## config.mk

```make
export PLATFORM = asap7
export DESIGN_NAME = clk_align_scheduler
export DESIGN_NICKNAME = d
export VERILOG_FILES = /design/src/rtl/clk_align_scheduler.sv
export SDC_FILE = /design/constraint.sdc
export NUM_CORES = 1
export LEC_CHECK = 0
export BUFFER_PORTS_ARGS = -buffer_cell BUFx4_ASAP7_75t_R
export CAP_MARGIN = 5
export CORE_MARGIN = 1.5
export CORE_UTILIZATION = 45
export CORNER = BC
export CTS_CLUSTER_DIAMETER = 40
export DETAILED_ROUTE_END_ITERATION = 10
export GPL_TIMING_DRIVEN = 0
export PLACE_DENSITY = 0.76
export SLEW_MARGIN = 30
export SYNTH_ARGS = -nofsm -noshare
export SYNTH_HDL_FRONTEND = slang
export SYNTH_SLANG_ARGS = --single-unit
```

## constraint.sdc

```tcl
# times in ps, capacitances in fF
create_clock -name clk -period 300 [get_ports clk]
set_clock_uncertainty 15 [all_clocks]
set_input_delay 60 -clock clk [delete_from_list [all_inputs] [get_ports clk]]
set_output_delay 60 -clock clk [all_outputs]
set_load 0.5 [all_outputs]
```

## src/rtl/clk_align_scheduler.sv

```systemverilog
// Clock-enable scheduler: derives NUM_CH divided, edge-aligned square waves and
// strobes from one base clock, with a start/stop handshake and graceful drain.
module clk_align_scheduler #(
  parameter int NUM_CH = 3,
  parameter int DIVW   = 8
) (
  input  logic                   clk,
  input  logic                   rst,
  input  logic                   start,
  input  logic                   stop,
  input  logic [NUM_CH*DIVW-1:0] div_cfg,
  output logic                   busy,
  output logic                   running,
  output logic                   done,
  output logic                   cfg_err,
  output logic [NUM_CH-1:0]      div_clk,
  output logic [NUM_CH-1:0]      en_pulse,
  output logic                   all_aligned,
  output logic [1:0]             dbg_state
);

  // Request semantics: start and stop are single-cycle levels with no ready;
  // start is honoured only in IDLE (winning over stop there), stop only in RUN.
  // A request presented in any other state is dropped, never queued.
  typedef enum logic [1:0] {
    S_IDLE  = 2'd0,
    S_ALIGN = 2'd1,
    S_RUN   = 2'd2,
    S_DRAIN = 2'd3
  } state_t;

  state_t state, state_next;

  logic [DIVW-1:0]   div_q  [NUM_CH];
  logic [DIVW-1:0]   div_d  [NUM_CH];
  logic [DIVW-1:0]   cnt_q  [NUM_CH];
  logic [DIVW-1:0]   cnt_d  [NUM_CH];
  logic [NUM_CH-1:0] frozen_q, frozen_d;
  logic [NUM_CH-1:0] at_end;
  logic [NUM_CH-1:0] bad_cfg;
  logic              done_q, done_d;
  logic              cfg_err_q, cfg_err_d;
  logic [NUM_CH-1:0] div_clk_q, div_clk_d;
  logic [NUM_CH-1:0] en_pulse_q, en_pulse_d;
  logic              all_aligned_q, all_aligned_d;
  logic              act_next;

  // State register
  always_ff @(posedge clk) begin
    if (rst) state <= S_IDLE;
    else     state <= state_next;
  end

  // Next-state logic
  always_comb begin
    state_next = state;
    case (state)
      S_IDLE:  if (start) state_next = S_ALIGN;
      S_ALIGN: state_next = S_RUN;
      S_RUN:   if (stop) state_next = S_DRAIN;
      S_DRAIN: if (done_q) state_next = S_IDLE;
      default: state_next = S_IDLE;
    endcase
  end

  // FSM outputs
  always_comb begin
    busy      = (state != S_IDLE);
    running   = (state == S_RUN);
    done      = done_q;
    dbg_state = state;
  end

  // Per-channel counter datapath; ratios are latched only while aligning.
  always_comb begin
    for (int i = 0; i < NUM_CH; i++) begin
      bad_cfg[i]  = (div_cfg[i*DIVW +: DIVW] < DIVW'(2));
      at_end[i]   = (cnt_q[i] == div_q[i] - DIVW'(1));
      div_d[i]    = div_q[i];
      cnt_d[i]    = cnt_q[i];
      frozen_d[i] = frozen_q[i];
      case (state)
        S_ALIGN: begin
          div_d[i]    = bad_cfg[i] ? DIVW'(2) : div_cfg[i*DIVW +: DIVW];
          cnt_d[i]    = '0;
          frozen_d[i] = 1'b0;
        end
        S_RUN: begin
          cnt_d[i] = at_end[i] ? '0 : cnt_q[i] + DIVW'(1);
        end
        S_DRAIN: begin
          // Finish the current period, then hold without a new rising edge.
          if (!frozen_q[i]) begin
            if (at_end[i]) begin
              frozen_d[i] = 1'b1;
              cnt_d[i]    = '0;
            end else begin
              cnt_d[i] = cnt_q[i] + DIVW'(1);
            end
          end
        end
        default: begin
          cnt_d[i]    = '0;
          frozen_d[i] = 1'b0;
        end
      endcase
    end
  end

  always_comb begin
    cfg_err_d = cfg_err_q;
    if (state == S_ALIGN) cfg_err_d = |bad_cfg;
  end

  // Done pulses one cycle after the last channel froze; the FSM leaves on it.
  always_comb begin
    done_d = (state == S_DRAIN) && (&frozen_q) && !done_q;
  end

  // Channel outputs are computed from next-cycle values and registered.
  always_comb begin
    act_next = (state_next == S_RUN) || (state_next == S_DRAIN);
    for (int i = 0; i < NUM_CH; i++) begin
      div_clk_d[i]  = act_next && !frozen_d[i] && (cnt_d[i] < (div_d[i] >> 1));
      en_pulse_d[i] = act_next && !frozen_d[i] && (cnt_d[i] == '0);
    end
    all_aligned_d = act_next && !(&frozen_d) && (&(en_pulse_d | frozen_d));
  end

  always_ff @(posedge clk) begin
    if (rst) begin
      for (int i = 0; i < NUM_CH; i++) begin
        div_q[i] <= '0;
        cnt_q[i] <= '0;
      end
      frozen_q      <= '0;
      done_q        <= 1'b0;
      cfg_err_q     <= 1'b0;
      div_clk_q     <= '0;
      en_pulse_q    <= '0;
      all_aligned_q <= 1'b0;
    end else begin
      for (int i = 0; i < NUM_CH; i++) begin
        div_q[i] <= div_d[i];
        cnt_q[i] <= cnt_d[i];
      end
      frozen_q      <= frozen_d;
      done_q        <= done_d;
      cfg_err_q     <= cfg_err_d;
      div_clk_q     <= div_clk_d;
      en_pulse_q    <= en_pulse_d;
      all_aligned_q <= all_aligned_d;
    end
  end

  assign cfg_err     = cfg_err_q;
  assign div_clk     = div_clk_q;
  assign en_pulse    = en_pulse_q;
  assign all_aligned = all_aligned_q;

endmodule

```

Word-level counts from Yosys, hierarchy flattened
Memories as Yosys holds them, arrays and structs flattened.
Index checks and enable logic that the tools add are counted.
{ "word_totals": {"n_memories": 2, "input_bits": 28, "reg_bits": 14, "ramBits": 48, "latch_bits": 0, "romBits": 0} }
{ "op_classes": {"mux": 37, "n_eq_ne": 8, "n_lt_le_gt_ge": 6, "n_reduce_logical": 28, "n_bitwise": 7, "add_sub_neg": 6, "multipliers": 0, "div_mod_pow": 0, "shift": 0} }
{ "mem_list": {"columns": ["memory", "words", "width", "read_ports", "rd_ports_with_merged_regs", "write_ports", "line", "source"], "rows": [
  ["cnt_q", 3, 8, 3, 0, 3, "36", "logic [DIVW-1:0] cnt_q [NUM_CH];"],
  ["div_q", 3, 8, 3, 0, 3, "34", "logic [DIVW-1:0] div_q [NUM_CH];"]
]} }
{ "ops": {"columns": ["op", "n"], "rows": [
  ["8-bit 2-to-1 mux", 18],
  ["8-bit case mux with 2 select lines", 3],
  ["8-bit by 1-bit adder with 8-bit output (second input constant)", 3],
  ["8-bit == test", 3],
  ["8-bit zero test", 3],
  ["8-bit by 2-bit < comparator with 1-bit output (second input constant)", 3],
  ["8-bit by 7-bit < comparator with 1-bit output", 3],
  ["8-bit by 1-bit subtractor with 8-bit output (second input constant)", 3],
  ["1-bit logical AND", 13],
  ["1-bit 2-to-1 mux", 9],
  ["3-bit AND reduction", 3],
  ["2-bit == test (second input constant)", 4],
  ["2-bit case mux with 4 select lines", 1],
  ["2-bit 2-to-1 mux", 3],
  ["1-bit bitwise OR", 6],
  ["1-bit case mux with 2 select lines", 3],
  ["1-bit zero test", 5],
  ["3-bit bitwise OR", 1],
  ["3-bit OR reduction", 1],
  ["2-bit by 1-bit == test with 1-bit output (second input constant)", 1],
  ["2-bit zero test", 1],
  ["2-bit nonzero test", 1],
  ["1-bit logical OR", 1]
]} }

Depth between registers and ports, before layout
{ "logic_depth": {"depth_word": 11, "ltp_mapped": 11, "ltp_nobuf": 9} }

Least setup slack after synthesis
OpenSTA, ideal clock, no wires.
{ "synth_path": {"path_kind": "flip-flop to flip-flop", "from": "memory div_q[2][0] (netlist: div_q[0][16])", "to": "register all_aligned_q (netlist: all_aligned)", "path_stages_with_launch": 12, "t_arrival_ps": 279.4, "required_ps": 269.8, "setup_time_ps": 15.2, "path_slack_ps": -9.6, "path_cell_list": "DFFHQNx1 BUFx3 AND5x1 XNOR2x2 OR3x1 AO221x1 BUFx2 AOI21x1 AND4x1 AND4x1 OA21x2 OA211x2"} }
{ "synth_lines": {"columns": ["item", "line", "source"], "rows": [
  ["start: declaration", "34", null],
  ["end signal: assignment", "152", "all_aligned_q <= all_aligned_d;"],
  ["end: declaration", "45", "logic all_aligned_q, all_aligned_d;"]
]} }

==> results_dict.tcl <==
set metrics [dict create \
    syn_nets 584 \
    htreeDepth 3 \
    critPathKind "reg2reg" \
    wl_per_cell_microns 2.154 \
    async_reset_ff_frac 0 \
    synth_warnings 3 \
    die_h_microns 15.12 \
    vdd_ir_drop_max_mv 2.864 \
    drt_wl_total_mm 1.579 \
    synth.yosys.seq_area_share 0.2733 \
    r2r-start "div_q[0][8]$_SDFFE_PP0P_" \
    coreArea_sq_um 143.7 \
    whs_ps 18.31 \
    p_per_area_nw_per_um2 11010 \
    clk_pin_slew_ps 15 \
    final_util 0.5410 \
    cp.required_ps 324 \
    grt-ovfl-total 0 \
    cp-end-kind "flop" \
    combPwrFrac 0.347 \
    violations "setup timing" \
    synth_top_area_share 0.2733 \
    clk_latency_ps 47 \
    grt.total_usage 0.08419 \
    p_sw_mw 0.2547 \
    sw_frac_of_total 0.2976 \
    cts_tree "built" \
    nets 670 \
    setup_violations 2 \
    clockBufferDepth 2 \
    synth_cells 556 \
    synth_common_cells "62 x DFFHQNx1, 56 x NOR2x1, 53 x INVx1" \
    dp_hpwl_mm 1.174 \
    drcViolationCount 0 \
    via_per_inst 7.435 \
    grt_pass1_vias 4990 \
    io_buffers 39 \
    hp-start "rst" \
    place.gp.congestion 0.5614 \
    io-pin-count 41 \
    design_area_sq_um 77.74 \
    rows 44 \
    antenna_left 0 \
    cap_viol_max_count 0 \
    start_util 0.4603 \
    p_seq_frac 0.408 \
    cts_buffers 9 \
    fin_setup_tns_ps -1.182 \
    hold_viol 0 \
    grt_max_degree 11 \
    clock_sinks 62 \
    fmax_ghz 3.325 \
    slew_violations 0 \
    avgSynthCellArea_sq_um 0.1190 \
    die-area_sq_um 228.7 \
    drive_gt1_frac 0.4636 \
    ys.flop_type "DFFHQNx1" \
    slew_headroom 0.8524 \
    path_max_fanout 10 \
    placedInstanceArea_sq_um 72.93 \
    vias 5450 \
    finalCriticalPeriod_ps 300.7 \
    worstMarginPinSlew_ps 47.23 \
    rsz0062_at_grt "true" \
    dr.pass1.iters 3 \
    cp-start-kind "flop" \
    ys_types 38 \
    synth_area_sq_um 66.15 \
    arrival_ps 325 \
    min_path_type "in2reg" \
    status "complete, but fails checks" \
    ys_ff_latch 62 \
    p_clk_frac 0.244 \
    diodes 0 \
    synth_area_leaders "DFFHQNx1 27%, NOR2x1 7.4%, AND2x2 5.8%" \
    first_iter_violations 116 \
    cts-root-buf "BUFx4" \
    fin_crit_sh 1.002 \
    leakagePower_nw 55.97 \
    yosys.cell_count.top_type "DFFHQNx1" \
    worst_slack_ps -0.7485 \
    synth_area_leader_cell "DFFHQNx1" \
    internal_power_mw 0.6012 \
    grt_pass1_wl_mm 2.461 \
    cp-startpoint "div_q[0][8]$_SDFFE_PP0P_" \
    area_growth_pct 17.52 \
    die-width_microns 15.12 \
]
==> path summary, 6_finish.rpt <==
| check | to | slack [ps] | cells after the start |
|---|---|---|---|
| max | all_aligned$_SDFF_PP0_ | -0.7 | 10 |
| min | cfg_err$_SDFFE_PP0P_ | 18 | 2 |
| max reg2reg | all_aligned$_SDFF_PP0_ | -0.7 | 10 |
| min reg2reg | cfg_err$_SDFFE_PP0P_ | 27 | 1 |
==> final cells by class <==
type | count | area (sq um)
fillers | 759 | 65.96
clock inverters | 1 | 0.07290
flip-flops and latches | 62 | 18.21
multi-input cells | 407 | 43.20
clock buffers | 13 | 1.298
inverters | 53 | 2.347
well taps | 88 | 2.566
plain buffers | 34 | 2.858
repair buffers | 75 | 7.188
==> state kept, by name, indices dropped and copies added, names as in the netlist <==
register     count
all_aligned      1
div_clk          3
done             1
cnt_q           24
en_pulse         3
frozen_q         3
cfg_err          1
div_q           24
dbg_state        2
==> power groups by stage <==
stage               logic, mW  registers (mW)  clock network (mW)
floorplan               0.226           0.361                   0
global placement        0.273           0.362                   0
detailed placement      0.276           0.363                   0
CTS                     0.291           0.350               0.210
global route            0.308           0.350               0.221
finish                  0.297           0.350               0.209
==> cell families after synthesis <==
logic type | count (synthesis) | share of synthesized area
and+or+nand+nor | 237 | 0.3339
AOI/OAI and AO/OA | 130 | 0.2206
buffers and inverters | 87 | 0.07692
DFF | 62 | 0.2733
xor gates and xnor gates | 36 | 0.08728
adders and majority gates | 4 | 0.007935
==> per-layer routing <==
layer  wire length, microns  vias up  track usage
M7                        0        -            0
M6                        0        0            0
M5                       29        0      0.01806
M4                      167       33      0.02346
M3                      801      369       0.1752
M2                      580     2941       0.1881
M1                        -     2107            -
==> metrics by stage <==
stage	cells	power, mW	setup slack (ps)
after global placement	683	0.6351	-18.20
final	733	0.8560	-0.7485
after floorplan	556	0.5864	-0.1790
after detailed placement	683	0.6381	-21.12
after global routing	733	0.8794	-6.705
after CTS	722	0.8510	-1.300
==> placed cells by master (no fill, tap or decap), types with 6 or more instances in the layout <==
master    Yosys  layout
AOI211x1      6       6
OR2x2        14      14
DFFHQNx2      0       9
OR4x1        14      14
BUFx4f        4       6
BUFx3         3      39
BUFx2        26      26
NAND2x1      17      17
AND5x1        8       7
AOI21x1       8       8
OR3x1        39      39
XNOR2x2      20      20
AO21x1       37      36
AND2x2       44      44
NOR2x1       56      56
XOR2x2       16      16
INVx1        53      51
AO221x1       8       7
BUFx4         0      48
DFFHQNx1     62      53
AND3x1       22      22
OA21x2       36      36
OA211x2      16      16
AND4x1        9       8
==> worst max-delay path, cell delays in order (launching register included) <==
cell	delay [ps]
DFFHQNx2	50
AND4x2	36
AND5x1	31
OR4x1	15
BUFx6f	16
AND2x2	15
AO221x2	25
AND4x1	22
AND5x1	33
AO21x1	13
OA211x2	20
==> repair_timing <==
action | 4_1_cts | 5_1_grt
endpoints found under the hold margin | 0 | 0
resized for setup | 12 | 2
setup buffers | 24 | 11
cloned | 1 | 0
setup endpoints to repair | 6 | 6
hold buffers | 0 | 0
pin swaps | 14 | 18
(Power assumes the default switching activity.)
